### src/rtl/quad_enc_pkg.sv
// Shared constants and helpers for the quadrature encoder front end.
package quad_enc_pkg;

  localparam logic [1:0] ST_00 = 2'b00;
  localparam logic [1:0] ST_01 = 2'b01;
  localparam logic [1:0] ST_10 = 2'b10;
  localparam logic [1:0] ST_11 = 2'b11;

  localparam logic DIR_CW  = 1'b1;
  localparam logic DIR_CCW = 1'b0;

  typedef enum logic {
    HOLD = 1'b0,
    RUN  = 1'b1
  } fsm_t;

  typedef enum logic [1:0] {
    MV_NONE = 2'd0,
    MV_INC  = 2'd1,
    MV_DEC  = 2'd2,
    MV_ERR  = 2'd3
  } move_t;

  // Next {A,B} state when turning clockwise (A leads B).
  function automatic logic [1:0] cw_next(input logic [1:0] s);
    logic [1:0] n;
    case (s)
      ST_10:   n = ST_11;
      ST_11:   n = ST_01;
      ST_01:   n = ST_00;
      default: n = ST_10;
    endcase
    return n;
  endfunction

  // Classify the transition from prev to cur: no move, CW, CCW or both bits flipped.
  function automatic move_t classify(input logic [1:0] prev, input logic [1:0] cur);
    move_t m;
    if (cur == prev)               m = MV_NONE;
    else if (cur == cw_next(prev)) m = MV_INC;
    else if (prev == cw_next(cur)) m = MV_DEC;
    else                           m = MV_ERR;
    return m;
  endfunction

endpackage

### src/rtl/enc_input_filter.sv
// Two-flop synchroniser followed by a stability filter: the output only
// follows the synchronised input after it has differed for FILT_LEN cycles.
module enc_input_filter #(
  parameter int FILT_LEN = 3
) (
  input  logic i_clk,
  input  logic i_rst_n,
  input  logic i_raw,
  output logic o_filt
);

  localparam int CNT_W = (FILT_LEN < 2) ? 1 : $clog2(FILT_LEN);
  localparam logic [CNT_W-1:0] CNT_LAST = CNT_W'(FILT_LEN - 1);

  logic             r_sync1;
  logic             r_sync2;
  logic             r_filt;
  logic [CNT_W-1:0] r_cnt;

  // Synchronise the raw pin, then count consecutive mismatch cycles before accepting a change.
  always_ff @(posedge i_clk) begin
    if (!i_rst_n) begin
      r_sync1 <= 1'b0;
      r_sync2 <= 1'b0;
      r_filt  <= 1'b0;
      r_cnt   <= '0;
    end else begin
      r_sync1 <= i_raw;
      r_sync2 <= r_sync1;
      if (r_sync2 == r_filt) begin
        r_cnt <= '0;
      end else if (r_cnt == CNT_LAST) begin
        r_filt <= r_sync2;
        r_cnt  <= '0;
      end else begin
        r_cnt <= r_cnt + 1'b1;
      end
    end
  end

  assign o_filt = r_filt;

endmodule

### src/rtl/quad_enc_decoder.sv
// x4 quadrature decoder: filtered A/B/Z in, wrapping position, direction,
// step/index pulses and a sticky illegal-transition flag out.
module quad_enc_decoder
  import quad_enc_pkg::*;
#(
  parameter int CPR       = 14400,
  parameter int POS_W     = 16,
  parameter int FILT_LEN  = 3,
  parameter bit INDEX_RST = 1'b1
) (
  input  logic             I_CLK_100MHZ,
  input  logic             I_RST_N,
  input  logic             I_ENC_A,
  input  logic             I_ENC_B,
  input  logic             I_ENC_Z,
  input  logic             I_CLR,
  output logic [POS_W-1:0] O_POS,
  output logic             O_DIR,
  output logic             O_STEP,
  output logic             O_INDEX,
  output logic             O_ERR
);

  // HOLD lasts until the filters have settled on the resting state and the
  // previous-state register has captured that settled value once more.
  localparam int HOLD_W = $clog2(FILT_LEN + 3);
  localparam logic [HOLD_W-1:0] HOLD_LAST = HOLD_W'(FILT_LEN + 2);
  localparam logic [POS_W-1:0]  POS_MAX   = POS_W'(CPR - 1);

  logic [2:0]       w_raw;
  logic [2:0]       w_filt;
  logic             w_a_f;
  logic             w_b_f;
  logic             w_z_f;
  logic [1:0]       w_state;
  move_t            w_move;
  logic             w_z_rise;
  logic [POS_W-1:0] w_pos_inc;
  logic [POS_W-1:0] w_pos_dec;

  fsm_t             r_fsm;
  logic [HOLD_W-1:0] r_hold_cnt;
  logic [1:0]       r_prev_state;
  logic             r_z_prev;
  logic [POS_W-1:0] r_pos;
  logic             r_dir;
  logic             r_step;
  logic             r_index;
  logic             r_err;

  assign w_raw = {I_ENC_Z, I_ENC_B, I_ENC_A};

  genvar gi;
  generate
    for (gi = 0; gi < 3; gi++) begin : g_filt
      enc_input_filter #(
        .FILT_LEN(FILT_LEN)
      ) u_filt (
        .i_clk  (I_CLK_100MHZ),
        .i_rst_n(I_RST_N),
        .i_raw  (w_raw[gi]),
        .o_filt (w_filt[gi])
      );
    end
  endgenerate

  assign w_a_f     = w_filt[0];
  assign w_b_f     = w_filt[1];
  assign w_z_f     = w_filt[2];
  assign w_state   = {w_a_f, w_b_f};
  assign w_move    = classify(r_prev_state, w_state);
  assign w_z_rise  = w_z_f & ~r_z_prev;
  assign w_pos_inc = (r_pos == POS_MAX) ? '0 : r_pos + 1'b1;
  assign w_pos_dec = (r_pos == '0) ? POS_MAX : r_pos - 1'b1;

  // Decoder FSM with registered outputs; priority on position is clear > index reload > step.
  always_ff @(posedge I_CLK_100MHZ) begin
    if (!I_RST_N) begin
      r_fsm        <= HOLD;
      r_hold_cnt   <= '0;
      r_prev_state <= ST_00;
      r_z_prev     <= 1'b0;
      r_pos        <= '0;
      r_dir        <= DIR_CCW;
      r_step       <= 1'b0;
      r_index      <= 1'b0;
      r_err        <= 1'b0;
    end else begin
      r_prev_state <= w_state;
      r_z_prev     <= w_z_f;
      r_step       <= 1'b0;
      r_index      <= 1'b0;
      case (r_fsm)
        HOLD: begin
          if (r_hold_cnt == HOLD_LAST) r_fsm <= RUN;
          else                         r_hold_cnt <= r_hold_cnt + 1'b1;
        end
        RUN: begin
          case (w_move)
            MV_INC: begin
              r_pos  <= w_pos_inc;
              r_dir  <= DIR_CW;
              r_step <= 1'b1;
            end
            MV_DEC: begin
              r_pos  <= w_pos_dec;
              r_dir  <= DIR_CCW;
              r_step <= 1'b1;
            end
            MV_ERR:  r_err <= 1'b1;
            default: ;
          endcase
          if (w_z_rise) begin
            r_index <= 1'b1;
            if (INDEX_RST) r_pos <= '0;
          end
        end
        default: r_fsm <= HOLD;
      endcase
      if (I_CLR) begin
        r_pos <= '0;
        r_err <= 1'b0;
      end
    end
  end

  assign O_POS   = r_pos;
  assign O_DIR   = r_dir;
  assign O_STEP  = r_step;
  assign O_INDEX = r_index;
  assign O_ERR   = r_err;

endmodule

### config.mk
export PLATFORM = asap7
export DESIGN_NAME = quad_enc_decoder
export DESIGN_NICKNAME = d
export VERILOG_FILES = /design/src/rtl/quad_enc_pkg.sv /design/src/rtl/enc_input_filter.sv /design/src/rtl/quad_enc_decoder.sv
export SDC_FILE = /design/constraint.sdc
export NUM_CORES = 1
export LEC_CHECK = 0
export BUFFER_PORTS_ARGS = -buffer_cell BUFx2_ASAP7_75t_R
export CORE_UTILIZATION = 50
export CORNER = TC
export CTS_BUF_LIST = BUFx4_ASAP7_75t_R BUFx8_ASAP7_75t_R
export DETAILED_ROUTE_END_ITERATION = 10
export HOLD_SLACK_MARGIN = 15.0
export PLACE_DENSITY_LB_ADDON = 0.08
export SLEW_MARGIN = 20
export SYNTH_ARGS = -nofsm -noshare
export SYNTH_HDL_FRONTEND = slang
export SYNTH_HIERARCHICAL = 1
export SYNTH_MINIMUM_KEEP_SIZE = 0
export SYNTH_SLANG_ARGS = --single-unit
### constraint.sdc
# times in ps, capacitances in fF
create_clock -name I_CLK_100MHZ -period 380 [get_ports I_CLK_100MHZ]
set_input_delay 0 -clock I_CLK_100MHZ [delete_from_list [all_inputs] [get_ports I_CLK_100MHZ]]
set_output_delay 0 -clock I_CLK_100MHZ [all_outputs]
set_load 0.5 [all_outputs]
Word-level counts from Yosys, hierarchy flattened

Index checks and enable logic that the tools add are counted.

Bits in registers: 42
Output and inout bits: 20
Input bits: 6

Mux-type cells: 17
Reduce and logical (&&, ||, !) cells: 16
Equality and inequality tests: 20
Add/sub/neg operators: 6
Bitwise operators: 8

Operators by type and width:

| cell                  | number |
|---|---|
| $mux 16               | 3 |
| $pmux 16 s2           | 1 |
| $eq 2x2->1 const B    | 9 |
| $add 16x1->16 const B | 1 |
| $eq 16x14->1 const B  | 1 |
| $logic_not 16->1      | 1 |
| $reduce_and 2->1      | 8 |
| $sub 16x1->16 const B | 1 |
| $pmux 2 s3            | 2 |
| $mux 2                | 5 |
| $reduce_or 3->1       | 3 |
| $not 1->1             | 7 |
| $add 2x1->2 const B   | 3 |
| $eq 2x1->1 const B    | 3 |
| $eq 2x2->1            | 3 |
| $mux 1                | 5 |
| $reduce_or 2->1       | 2 |
| $add 3x1->3 const B   | 1 |
| $eq 1x1->1            | 3 |
| $eq 3x3->1 const B    | 1 |
| $reduce_bool 3->1     | 1 |
| $pmux 1 s2            | 1 |
| $reduce_bool 2->1     | 1 |
| $and 1x1->1           | 1 |

Logic depth before layout (Yosys ltp)

Gate-level depths: netlist of run 1.

Word-level depth: 13
Gate-level depth with buffers: 7

Modules after synthesis

Netlist of run 1, hierarchy kept.

Modules (own cells, without submodules):

| module           | area an instance (um^2) | cells an instance | times used |
|---|---|---|---|
| quad_enc_decoder | 28.096                  | 233               | 1 |
| enc_input_filter | 2.508                   | 17                | 3 |

Worst setup path after synthesis of run 1

Ideal clock, no wire load.

Kind: register -> register
From: reg g_filt[0].u_filt.r_filt
To: reg r_pos[6], in the netlist O_POS[6]
Library setup time: 20.0 ps
Data arrival time: 282.0 ps
Slack: 78.0 ps
Path buffers: 1
Stages on the path, launching flop included: 8
Required time: 360.0 ps
Clock period less this slack: 302.0 ps
Cells stage by stage: DFFHQNx1 > INVx1 > XNOR2x2 > XNOR2x2 > AND3x1 > BUFx2 > AO33x2 > AO21x1

Cells in the longest elaborated chain, start to end: 11
Elaborated cells on any way between the ends: 18
Those cells by class: eq/ne: 8; mux: 8; reduce/logical: 2

Ends and longest elaborated chain:

| item                                             | line                    | RTL |
|---|---|---|
| start, declared                                  | enc_input_filter.sv:17  | `logic r_filt;` |
| start signal, assigned                           | enc_input_filter.sv:33  | `r_filt <= r_sync2;` |
| $eq 2x1->1 or $eq 2x2->1 (tied branches)         | quad_enc_pkg.sv:27      | `case (s)` |
| $pmux 2 s3                                       | quad_enc_pkg.sv:27      |  |
| $mux 2                                           | quad_enc_pkg.sv:40      | `else if (cur == cw_next(prev)) m = MV_INC;` |
| $mux 2                                           | quad_enc_pkg.sv:39      | `if (cur == prev) m = MV_NONE;` |
| $eq 2x2->1                                       | quad_enc_pkg.sv:41      | `else if (prev == cw_next(cur)) m = MV_DEC;` |
| $mux 1                                           | quad_enc_pkg.sv:41      |  |
| $mux 2                                           | quad_enc_pkg.sv:40      |  |
| $mux 2 (*)                                       | quad_enc_pkg.sv:39      |  |
| $eq 2x2->1 or $eq 2x1->1 (tied branches)         | quad_enc_decoder.sv:99  | `case (w_move)` |
| $pmux 16 s2 or $reduce_bool 3->1 (tied branches) | -                       |  |
| $mux 16 or $reduce_and 2->1 (tied branches)      | -                       |  |
| end signal, assigned                             | quad_enc_decoder.sv:101 | `r_pos <= w_pos_inc;` |
| end signal, assigned                             | quad_enc_decoder.sv:106 | `r_pos <= w_pos_dec;` |
| end, declared                                    | quad_enc_decoder.sv:45  | `logic [POS_W-1:0] r_pos;` |

Every way passes the cells marked *; elsewhere a longest branch is shown, timed or not. The select of a mux whose other input is x is not followed.
A chain may end at the register's enable or synchronous reset.

Final worst setup path of run 1

From: reg g_filt[0].u_filt.r_filt
To: reg r_pos[15], in the netlist O_POS[15]

Same word-level chain as after synthesis.

==> results of run 1 <==
[worst paths after layout]
kind	startpoint	endpoint	slack, ps	cells after the start
max reg2reg	g_filt[0].u_filt/o_filt$_SDFFE_PN0P_	O_POS[15]$_SDFFE_PP0P_	51	6
min reg2reg	g_filt[0].u_filt/r_cnt[0]$_SDFF_PP0_	g_filt[0].u_filt/r_cnt[0]$_SDFF_PP0_	55	1
min	I_RST_N	g_filt[1].u_filt/o_filt$_SDFFE_PN0P_	17	4
max	g_filt[0].u_filt/o_filt$_SDFFE_PN0P_	O_POS[15]$_SDFFE_PP0P_	51	6
[routing by layer]
| metal | vias to the layer above | track usage | routed length (µm) |
|---|---|---|---|
| M2 | 1459 | 0.187 | 289 |
| M1 | 1076 | - | - |
| M3 | 145 | 0.156 | 328 |
| M5 | 0 | 0.0157 | 14 |
| M6 | 0 | 0 | 0 |
| M4 | 17 | 0.0235 | 60 |
| M7 | - | 0 | 0 |
[flip-flops by register name, summed over array words and instances (netlist names)]
| name | cells |
|---|---|
| O_POS | 16 |
| g_filt.u_filt/r_cnt | 6 |
| g_filt.u_filt/o_filt | 3 |
| g_filt.u_filt/r_sync1 | 3 |
| g_filt.u_filt/r_sync2 | 3 |
| r_hold_cnt | 3 |
| r_prev_state | 2 |
| O_DIR | 1 |
| O_ERR | 1 |
| O_INDEX | 1 |
| O_STEP | 1 |
| r_fsm | 1 |
| r_z_prev | 1 |
[stage by stage]
| step | power, mW | instances | area, µm² | setup WS [ps] |
|---|---|---|---|---|
| global placement | 0.152 | 363 | 38.7 | 56.7 |
| detailed placement | 0.153 | 363 | 38.7 | 51.1 |
| finish | 0.225 | 386 | 40.5 | 50.6 |
| CTS | 0.226 | 386 | 40.5 | 51.3 |
| global route | 0.230 | 386 | 40.5 | 41.7 |
| floorplan | 0.150 | 284 | 35.6 | 78.0 |
[cell type report]
| type | count | area share |
|---|---|---|
| multi-input cells | 188 | 0.504 |
| flip-flops and latches | 42 | 0.302 |
| repair buffers | 47 | 0.0871 |
| inverters | 41 | 0.0442 |
| well taps | 60 | 0.0432 |
| clock buffers | 6 | 0.0151 |
| clock inverters | 2 | 0.00396 |
[synthesized netlist by cell type (4+ instances only)]
cell type	number	area [µm²]
AND2x2	21	1.84
AND3x1	21	1.84
AND4x1	13	1.33
AND4x2	6	0.700
AND5x1	4	0.467
AO21x1	14	1.22
AO32x1	5	0.583
BUFx2	10	0.729
DFFHQNx1	42	12.2
INVx1	41	1.79
NAND2x1	6	0.525
NOR2x1	5	0.437
OA211x2	10	1.17
OA21x2	13	1.33
OAI21x1	8	0.933
OR3x1	15	1.31
OR4x1	8	0.816
XNOR2x2	16	2.57
[power groups by stage]
stage / combinational [mW] / clock [mW] / sequential [mW]
floorplan: 0.0102 / 0 / 0.140
global placement: 0.0126 / 0 / 0.140
detailed placement: 0.0128 / 0 / 0.140
CTS: 0.0154 / 0.0764 / 0.134
global route: 0.0163 / 0.0794 / 0.134
finish: 0.0154 / 0.0750 / 0.134
[cells by family (layout without fill, tap and decap cells)]
group | Yosys count | count (layout)
XOR/XNOR | 22 | 22
AO/OA/AOI/OAI | 59 | 59
flip-flops | 42 | 42
buffers and inverters | 54 | 96
AND/OR/NAND/NOR | 107 | 107
[timing repair]
| item | 4_1_cts | 5_1_grt |
|---|---|---|
| hold buffers | 15 | 0 |
| gates resized for setup | 0 | 0 |
| endpoints found under the hold margin | 30 | 0 |
| endpoints found under the setup margin | 0 | 0 |
[worst min-delay path, stage by stage]
cell and delay [ps]:
BUFx2 15, BUFx2 20, BUFx3 31, AND3x1 23
==> metrics.yaml, run 1 <==
worst_setup_path:
  cp.required_ps: 426
  crit_family: "simple AND/OR/NAND/NOR gates"
  critPathBufInv: 1
  crit_top_cell: "XNOR2x2"
  start_kind: "flop"
  critPathKind: "reg2reg"
  worstPathArrival_ps: 375
  cp_slowest_cell: "DFFHQNx1"
  path_cells: "INVx1, XNOR2x2, XNOR2x2, AND3x1, AND5x1, OR3x1"
  crit_path_max_incr_delay_ps: 68
  crit_fanout: 11
  worstSetupEndpointType: "flop"
grt:
  grt_use_total: 0.0789
  grt_pass1_wl_um: 1140
  overflow: 0
  grt_max_degree: 27
  grt_pass1_vias: 2457
floorplan:
  die_h_um: 10.4
  core_um2: 67.8
  row_count: 30
  fp.dieW_um: 10.4
  dieArea_um2: 109
  start_util: 0.525
  pin_count: 26
power_and_ir_drop:
  p_sw_frac: 0.235
  power_report.internal_total_mw: 0.172
  power_density_nw_per_um2: 5540
  power.switching_mw: 0.0528
  cellLeakagePower_nw: 42.7
  ir_worst_vdd_uv: 1750
  p_clk_frac: 0.334
  p_seq_frac: 0.597
  combPwrFrac: 0.069
flow_run:
  cap_violations: 0
final_layout:
  drive_above_1_share: 0.390
  fin_util: 0.598
  final_cell_mix: "42 x DFFHQNx1, 41 x INVx1, 40 x BUFx2"
  fillers: 376
  nets: 331
  n_antenna_cell: 0
  layout_commonest_cell: "DFFHQNx1"
  multiInputGateArea_um2: 20.4
  final-seq-area_um2: 12.2
  area_growth_pct: 13.8
yosys:
  synth_cells: 284
  synth_ff_type: "DFFHQNx1"
  synth_comb_area_leader: "simple AND/OR/NAND/NOR gates"
  ys_ff_latch: 42
  synth_compound_gate_area_share: 0.183
  synthXorXnorAreaFrac: 0.101
  synthAdderAreaFrac: 0
  synth_nets: 290
  yosysUniqueCellTypes: 34
  synthSimpleGateAreaFrac: 0.290
  syn-cell-area_um2: 35.6
  async_flop_share: 0
  syn-mean-instance-area_um2: 0.125
  yosysSeqAreaShare: 0.344
  yosysWarnings: 35
cts:
  cts_buffers: 5
  tritoncts: "done"
  h-tree-depth: 2
  cts_root_buf: "BUFx4"
  clock_path_buffers: 2
  path_clk_slew_ps: 26
  postCtsSetupBuffers: 0
  clock_latency_ps: 57
  cts_sinks: 42
sta:
  holdWs_ps: 16.7
  finalClockSkew_ps: 3.39
  finalSetupTns_ps: 0
  worst_slew_pin_slew_ps: 82.6
  finalMaxSlewViolations: 0
  finalCriticalPeriod_ps: 329
  rsz0062_at_grt: "no"
  setup_viol: 0
  max_slew_margin: 0.742
  final-hold-violation-count: 0
  post-route-period-util: 0.867
  max_freq_ghz: 3.04
routing:
  drtIter0Drc: 54
  first_pass_iters: 3
  wl_um: 693
  wl_per_cell_um: 1.80
  ant_nets: 0
  vias: 2697
  drc: 0
  avgViaCountPerCell: 6.99
placement:
  port_buffers: 25
  gp_congestion: 0.551
  dp_hpwl_um: 512
hold_path:
  hp-class: "in2reg"
status:
  outcome: "finished clean"
No activity file was read; power rests on OpenSTA's default activity.
==> inputs of run 2 (changes only) <==
--- a/config.mk
+++ b/config.mk
@@ -10,11 +10,9 @@
 export CORNER = TC
 export CTS_BUF_LIST = BUFx4_ASAP7_75t_R BUFx8_ASAP7_75t_R
 export DETAILED_ROUTE_END_ITERATION = 10
-export HOLD_SLACK_MARGIN = 15.0
+export HOLD_SLACK_MARGIN = 5.0
 export PLACE_DENSITY_LB_ADDON = 0.08
 export SLEW_MARGIN = 20
 export SYNTH_ARGS = -nofsm -noshare
 export SYNTH_HDL_FRONTEND = slang
-export SYNTH_HIERARCHICAL = 1
-export SYNTH_MINIMUM_KEEP_SIZE = 0
 export SYNTH_SLANG_ARGS = --single-unit
==> metrics.yaml, run 2 <==
routing:
  wl_per_cell_um: 1.76  # was 1.80 µm
  wl_um: 620  # was 693 µm
  avgViaCountPerCell: 6.75  # was 6.99
  drc: 0  # unchanged
  vias: 2383  # was 2697
  first_pass_iters: 3  # unchanged
  ant_nets: 0  # unchanged
  drtIter0Drc: 50  # was 54
  wl_m4_um: 43  # was 60 µm
  m2_length_um: 242  # was 289 µm
  dr_wl_m3_um: 322  # was 328 µm
yosys:
  synth_comb_area_leader: "simple AND/OR/NAND/NOR gates"  # unchanged
  syn-mean-instance-area_um2: 0.130  # was 0.125 µm²
  synthAdderAreaFrac: 0  # unchanged
  netlist_top_cells_area: "DFFHQNx1 37%, XNOR2x2 6.3%, AND2x2 5.0%, AND4x1 4.6%, AND3x1 4.2%"  # was DFFHQNx1 34%, XNOR2x2 7.2%, AND2x2 5.2%, AND3x1 5.2%, INVx1 5.0%
  synth_compound_gate_area_share: 0.200  # was 0.183
  synth_cells: 254  # was 284
  ys_ff_latch: 42  # unchanged
  yosys.area.top_type: "DFFHQNx1"  # unchanged
  syn-cell-area_um2: 33.1  # was 35.6 µm²
  yosysWarnings: 1  # was 35
  synthSimpleGateAreaFrac: 0.262  # was 0.290
  synth_ff_type: "DFFHQNx1"  # unchanged
  synth_nets: 260  # was 290
  yosys.area.top_type_share: 0.370  # was 0.344
  yosysSeqAreaShare: 0.370  # was 0.344
  synth_common_cells: "42 x DFFHQNx1, 31 x INVx1, 19 x AND2x2"  # was 42 x DFFHQNx1, 41 x INVx1, 21 x AND2x2, 21 x AND3x1, 16 x XNOR2x2
  yosysMostFrequentCell: "DFFHQNx1"  # unchanged
  synthXorXnorAreaFrac: 0.102  # was 0.101
  async_flop_share: 0  # unchanged
  yosysUniqueCellTypes: 33  # was 34
grt:
  grt_max_degree: 15  # was 27
  grt_use_total: 0.0770  # was 0.0789
  grt_pass1_vias: 2287  # was 2457
  overflow: 0  # unchanged
  grt_pass1_wl_um: 1000  # was 1140 µm
sta:
  final-hold-violation-count: 0  # unchanged
  finalCriticalPeriod_ps: 328  # was 329 ps
  finalMaxSlewViolations: 0  # unchanged
  holdWs_ps: 10.2  # was 16.7 ps
  max_slew_margin: 0.684  # was 0.742
  rsz0062_at_grt: "no"  # unchanged
  post-route-period-util: 0.864  # was 0.867
  finalClockSkew_ps: 3.19  # was 3.39 ps
  max_freq_ghz: 3.05  # was 3.04 GHz
  setup_viol: 0  # unchanged
  worst_slew_pin_slew_ps: 101  # was 82.6 ps
  finalSetupTns_ps: 0  # unchanged
final_layout:
  layout_commonest_cell: "DFFHQNx1"  # unchanged
  multiInputGateArea_um2: 18.6  # was 20.4 µm²
  area_growth_pct: 14.3  # was 13.8%
  largest_register_ffs: 16  # unchanged
  final-seq-area_um2: 12.2  # unchanged
  final_cell_mix: "42 x DFFHQNx1, 40 x BUFx2, 31 x INVx1"  # was 42 x DFFHQNx1, 41 x INVx1, 40 x BUFx2
  n_antenna_cell: 0  # unchanged
  fin_util: 0.597  # was 0.598
  fillers: 355  # was 376
  nets: 300  # was 331
  drive_above_1_share: 0.373  # was 0.390
worst_setup_path:
  critPathKind: "reg2reg"  # unchanged
  cp.required_ps: 433  # was 426 ps
  worstPathArrival_ps: 381  # was 375 ps
  crit_fanout: 8  # was 11
  worstSetupEndpointType: "flop"  # unchanged
  start_kind: "flop"  # unchanged
cts:
  cts_resized: 0  # unchanged
  holdBufCountCts: 15  # unchanged
  postCtsSetupBuffers: 0  # unchanged
  h-tree-depth: 2  # unchanged
  clock_latency_ps: 57  # about the same
  clock_path_buffers: 2  # unchanged
  path_clk_slew_ps: 25  # was 26 ps
  cts_buffers: 5  # unchanged
  cts_root_buf: "BUFx4"  # unchanged
  cts_sinks: 42  # unchanged
  tritoncts: "done"  # unchanged
hold_path:
  hp-class: "in2reg"  # unchanged
placement:
  gp_congestion: 0.572  # was 0.551
  dp_hpwl_um: 442  # was 512 µm
  port_buffers: 25  # unchanged
floorplan:
  fp.dieW_um: 10.1  # was 10.4 µm
  die_h_um: 10.1  # was 10.4 µm
  dieArea_um2: 103  # was 109 µm²
  core_um2: 63.4  # was 67.8 µm²
  row_count: 29  # was 30
  pin_count: 26  # unchanged
  start_util: 0.522  # was 0.525
flow_run:
  cap_violations: 0  # unchanged
power_and_ir_drop:
  cellLeakagePower_nw: 37.4  # was 42.7 nW
  ir_worst_vdd_uv: 1370  # was 1750 µV
  power_density_nw_per_um2: 5890  # was 5540 nW/µm²
status:
  outcome: "finished clean"  # unchanged
run 2: cells by family after synthesis:
family,after synthesis
AND/OR/NAND/NOR,92
AO/OA/AOI/OAI,58
flip-flops,42
buffers and inverters,41
XOR/XNOR,21
run 2: path summary, 6_finish.rpt:
path	startpoint	endpoint	slack, ps	depth (start not counted)
worst min register to register	g_filt[1].u_filt.r_sync1$_SDFF_PN0_	g_filt[1].u_filt.r_sync2$_SDFF_PN0_	49	1
worst min-delay path	I_ENC_A	g_filt[0].u_filt.r_sync1$_SDFF_PN0_	10	5
worst max-delay path	O_POS[4]$_SDFFE_PP0P_	O_POS[13]$_SDFFE_PP0P_	52	6
worst max register to register	O_POS[4]$_SDFFE_PP0P_	O_POS[13]$_SDFFE_PP0P_	52	6
run 2: worst max-delay path, cell delays in order (launching register included):
cell,delay [ps]
DFFHQNx1,84
AND4x1,54
AND3x1,42
AND5x1,47
XNOR2x2,37
AO32x1,30
AO32x1,30
run 2: area by class of cell:
| class | instances | share of cell area |
|---|---|---|
| Multi-Input combinational cell | 171 | 0.493 |
| Sequential cell | 42 | 0.324 |
| Timing Repair Buffer | 41 | 0.0794 |
| Tap cell | 58 | 0.0447 |
| Inverter | 33 | 0.0389 |
| Clock buffer | 6 | 0.0162 |
| Clock inverter | 2 | 0.00424 |
run 2: report_power, final:
group,switching (mW),internal [mW],leakage [nW]
registers,0.00168,0.132,9.25
logic,0.00641,0.00753,27.3
clock network,0.0440,0.0309,0.895
total,0.0521,0.171,37.4
run 2: stage by stage:
step | power (mW) | instance area [µm²] | std cells | worst slack, ps
CTS | 0.224 | 37.8 | 353 | 53.9
floorplan | 0.149 | 33.1 | 254 | 83.2
global route | 0.229 | 37.8 | 353 | 49.0
finish | 0.223 | 37.8 | 353 | 51.7
detailed placement | 0.151 | 36.0 | 330 | 58.2
global placement | 0.151 | 36.0 | 330 | 63.4
run 2: metal layers:
layer | share of wire | up-vias | GRT usage
M1 | - | 972 | -
M2 | 0.39 | 1312 | 0.162
M3 | 0.52 | 82 | 0.165
M4 | 0.069 | 17 | 0.0243
M5 | 0.019 | 0 | 0.0207
M6 | 0 | 0 | 0
M7 | 0 | - | 0
==> inputs of run 3 (changes only) <==
--- a/config.mk
+++ b/config.mk
@@ -6,7 +6,7 @@
 export NUM_CORES = 1
 export LEC_CHECK = 0
 export BUFFER_PORTS_ARGS = -buffer_cell BUFx2_ASAP7_75t_R
-export CORE_UTILIZATION = 50
+export CORE_UTILIZATION = 45
 export CORNER = TC
 export CTS_BUF_LIST = BUFx4_ASAP7_75t_R BUFx8_ASAP7_75t_R
 export DETAILED_ROUTE_END_ITERATION = 10
==> metrics.yaml, run 3 (synthesis gave the netlist of run 2 again) <==
final_layout:
  largest_register_ffs: 16  # unchanged
  multiInputGateArea_um2: 18.6  # unchanged
  final-seq-area_um2: 12.2  # unchanged
  layout_commonest_cell: "DFFHQNx1"  # unchanged
  fillers: 389  # was 355
  area_growth_pct: 14.9  # was 14.3%
  nets: 301  # was 300
  drive_above_1_share: 0.375  # was 0.373
  n_antenna_cell: 0  # unchanged
  final_cell_mix: "42 x DFFHQNx1, 40 x BUFx2, 31 x INVx1"  # unchanged
  fin_util: 0.532  # was 0.597
sta:
  worst_slew_pin_slew_ps: 98.6  # was 101 ps
  setup_viol: 0  # unchanged
  max_freq_ghz: 3.06  # was 3.05 GHz
  finalSetupTns_ps: 0  # unchanged
  finalClockSkew_ps: 3.68  # was 3.19 ps
  rsz0062_at_grt: "no"  # unchanged
  finalMaxSlewViolations: 0  # unchanged
  final-hold-violation-count: 0  # unchanged
  finalCriticalPeriod_ps: 326  # was 328 ps
  post-route-period-util: 0.859  # was 0.864
  max_slew_margin: 0.692  # was 0.684
placement:
  port_buffers: 25  # unchanged
  gp_congestion: 0.559  # was 0.572
  dp_hpwl_um: 447  # was 442 µm
worst_setup_path:
  timing.rr.start: "O_POS[4]$_SDFFE_PP0P_"  # unchanged
  critPathKind: "reg2reg"  # unchanged
  cp_slowest_cell: "DFFHQNx1"  # unchanged
  crit_fanout: 8  # unchanged
  path_cells: "AND4x1, AND3x1, AND5x1, XNOR2x2, AO32x1, AO32x1"  # unchanged
  r2r-end: "O_POS[13]$_SDFFE_PP0P_"  # unchanged
  worstSetupEndpointType: "flop"  # unchanged
  r2r_cells: 6  # unchanged
  crit_top_cell: "AO32x1"  # unchanged
  worstPathArrival_ps: 381  # about the same
  crit_path_max_incr_delay_ps: 85  # was 84 ps
  cp.required_ps: 435  # was 433 ps
  r2r_slack_ps: 54  # was 52 ps
  start_kind: "flop"  # unchanged
status:
  outcome: "finished clean"  # unchanged
routing:
  wl_per_cell_um: 1.74  # was 1.76 µm
  avgViaCountPerCell: 6.78  # was 6.75
  wl_um: 623  # was 620 µm
  ant_nets: 0  # unchanged
  vias: 2428  # was 2383
  first_pass_iters: 3  # unchanged
  drtIter0Drc: 81  # was 50
  drc: 0  # unchanged
hold_path:
  hold_depth: 5  # unchanged
  hp-class: "in2reg"  # unchanged
  hold_end: "g_filt[0].u_filt.r_sync1$_SDFF_PN0_"  # unchanged
  min_from: "I_ENC_A"  # unchanged
power_and_ir_drop:
  power_report.internal_total_mw: 0.167  # was 0.171 mW
  p_sw_frac: 0.250  # was 0.234
  power_mw: 0.223  # about the same
  cellLeakagePower_nw: 37.6  # was 37.4 nW
  combPwrFrac: 0.063  # about the same
  power.switching_mw: 0.0559  # was 0.0521 mW
  p_seq_frac: 0.600  # was 0.601
  ir_worst_vdd_uv: 2330  # was 1370 µV
  power_density_nw_per_um2: 5870  # was 5890 nW/µm²
  p_clk_frac: 0.337  # was 0.336
cts:
  cts_buffers: 5  # unchanged
  cts_sinks: 42  # unchanged
  cts_resized: 0  # unchanged
  tritoncts: "done"  # unchanged
  cts_root_buf: "BUFx4"  # unchanged
  postCtsSetupBuffers: 0  # unchanged
  holdBufCountCts: 15  # unchanged
  clock_latency_ps: 57  # about the same
  h-tree-depth: 2  # unchanged
  clock_path_buffers: 2  # unchanged
  path_clk_slew_ps: 27  # was 25 ps
grt:
  grt_pass1_wl_um: 1020  # was 1000 µm
  grt_max_degree: 15  # unchanged
  overflow: 0  # unchanged
  grt_use_total: 0.0704  # was 0.0770
  grt_pass1_vias: 2259  # was 2287
floorplan:
  start_util: 0.463  # was 0.522
  row_count: 31  # was 29
  fp.dieW_um: 10.6  # was 10.1 µm
  core_um2: 71.4  # was 63.4 µm²
  pin_count: 26  # unchanged
  die_h_um: 10.6  # was 10.1 µm
  dieArea_um2: 112  # was 103 µm²
flow_run:
  cap_violations: 0  # unchanged
run 3: cell types whose count changed in the layout (fill, tap and decap cells not counted), sizes merged:
cell / previous run / this run
INV: 35 / 36
run 3: area by class of cell:
class | count | area share
Clock buffer | 5 | 0.0134
Clock inverter | 3 | 0.00652
Inverter | 33 | 0.0387
Sequential cell | 42 | 0.322
Multi-Input combinational cell | 171 | 0.490
Timing Repair Buffer | 42 | 0.0813
Tap cell | 62 | 0.0475
run 3: worst max path at each step:
stage / startpoint / end / slack, ps / depth (start not counted)
4_1_cts: O_POS[4]$_SDFFE_PP0P_ / O_POS[13]$_SDFFE_PP0P_ / 58 / 6
6_report: O_POS[4]$_SDFFE_PP0P_ / O_POS[13]$_SDFFE_PP0P_ / 54 / 6
3_5_place_dp: O_POS[4]$_SDFFE_PP0P_ / O_POS[13]$_SDFFE_PP0P_ / 62 / 6
2_1_floorplan: O_POS[3]$_SDFFE_PP0P_ / O_POS[13]$_SDFFE_PP0P_ / 83 / 6
5_1_grt: O_POS[4]$_SDFFE_PP0P_ / O_POS[13]$_SDFFE_PP0P_ / 48 / 6
3_3_place_gp: O_POS[4]$_SDFFE_PP0P_ / O_POS[13]$_SDFFE_PP0P_ / 64 / 6
run 3: worst max-delay path: cells and delay by family, from the launching register on:
kind	cells	cell delay, ps
AOI/OAI and AO/OA	2	59
and+or+nand+nor	3	143
DFF	1	85
xor gates and xnor gates	1	36
run 3: power by group through the flow:
| stage | registers, mW | clock network [mW] | logic, mW |
|---|---|---|---|
| 3_5_place_dp | 0.140 | 0 | 0.0114 |
| 6_report | 0.134 | 0.0753 | 0.0140 |
| 2_1_floorplan | 0.139 | 0 | 0.00992 |
| 5_1_grt | 0.134 | 0.0799 | 0.0147 |
| 3_3_place_gp | 0.140 | 0 | 0.0113 |
| 4_1_cts | 0.134 | 0.0770 | 0.0141 |
run 3: per-stage QoR:
stage | cell area [µm²] | worst slack [ps] | hold slack (ps) | instances
final | 38.0 | 53.6 | 9.28 | 358
after global routing | 38.0 | 48.2 | 6.28 | 358
after CTS | 38.0 | 57.6 | 7.59 | 358
after detailed placement | 36.2 | 62.2 | 22.9 | 335
after global placement | 36.2 | 63.9 | 22.9 | 335
after floorplan | 33.1 | 83.2 | 6.05 | 254
run 3: layer usage:
| metal | routed length (µm) | up-vias | GRT usage |
|---|---|---|---|
| M3 | 325 | 101 | 0.149 |
| M7 | 0 | - | 0 |
| M2 | 245 | 1336 | 0.153 |
| M5 | 13 | 0 | 0.0156 |
| M1 | - | 974 | - |
| M4 | 39 | 17 | 0.0219 |
| M6 | 0 | 0 | 0 |
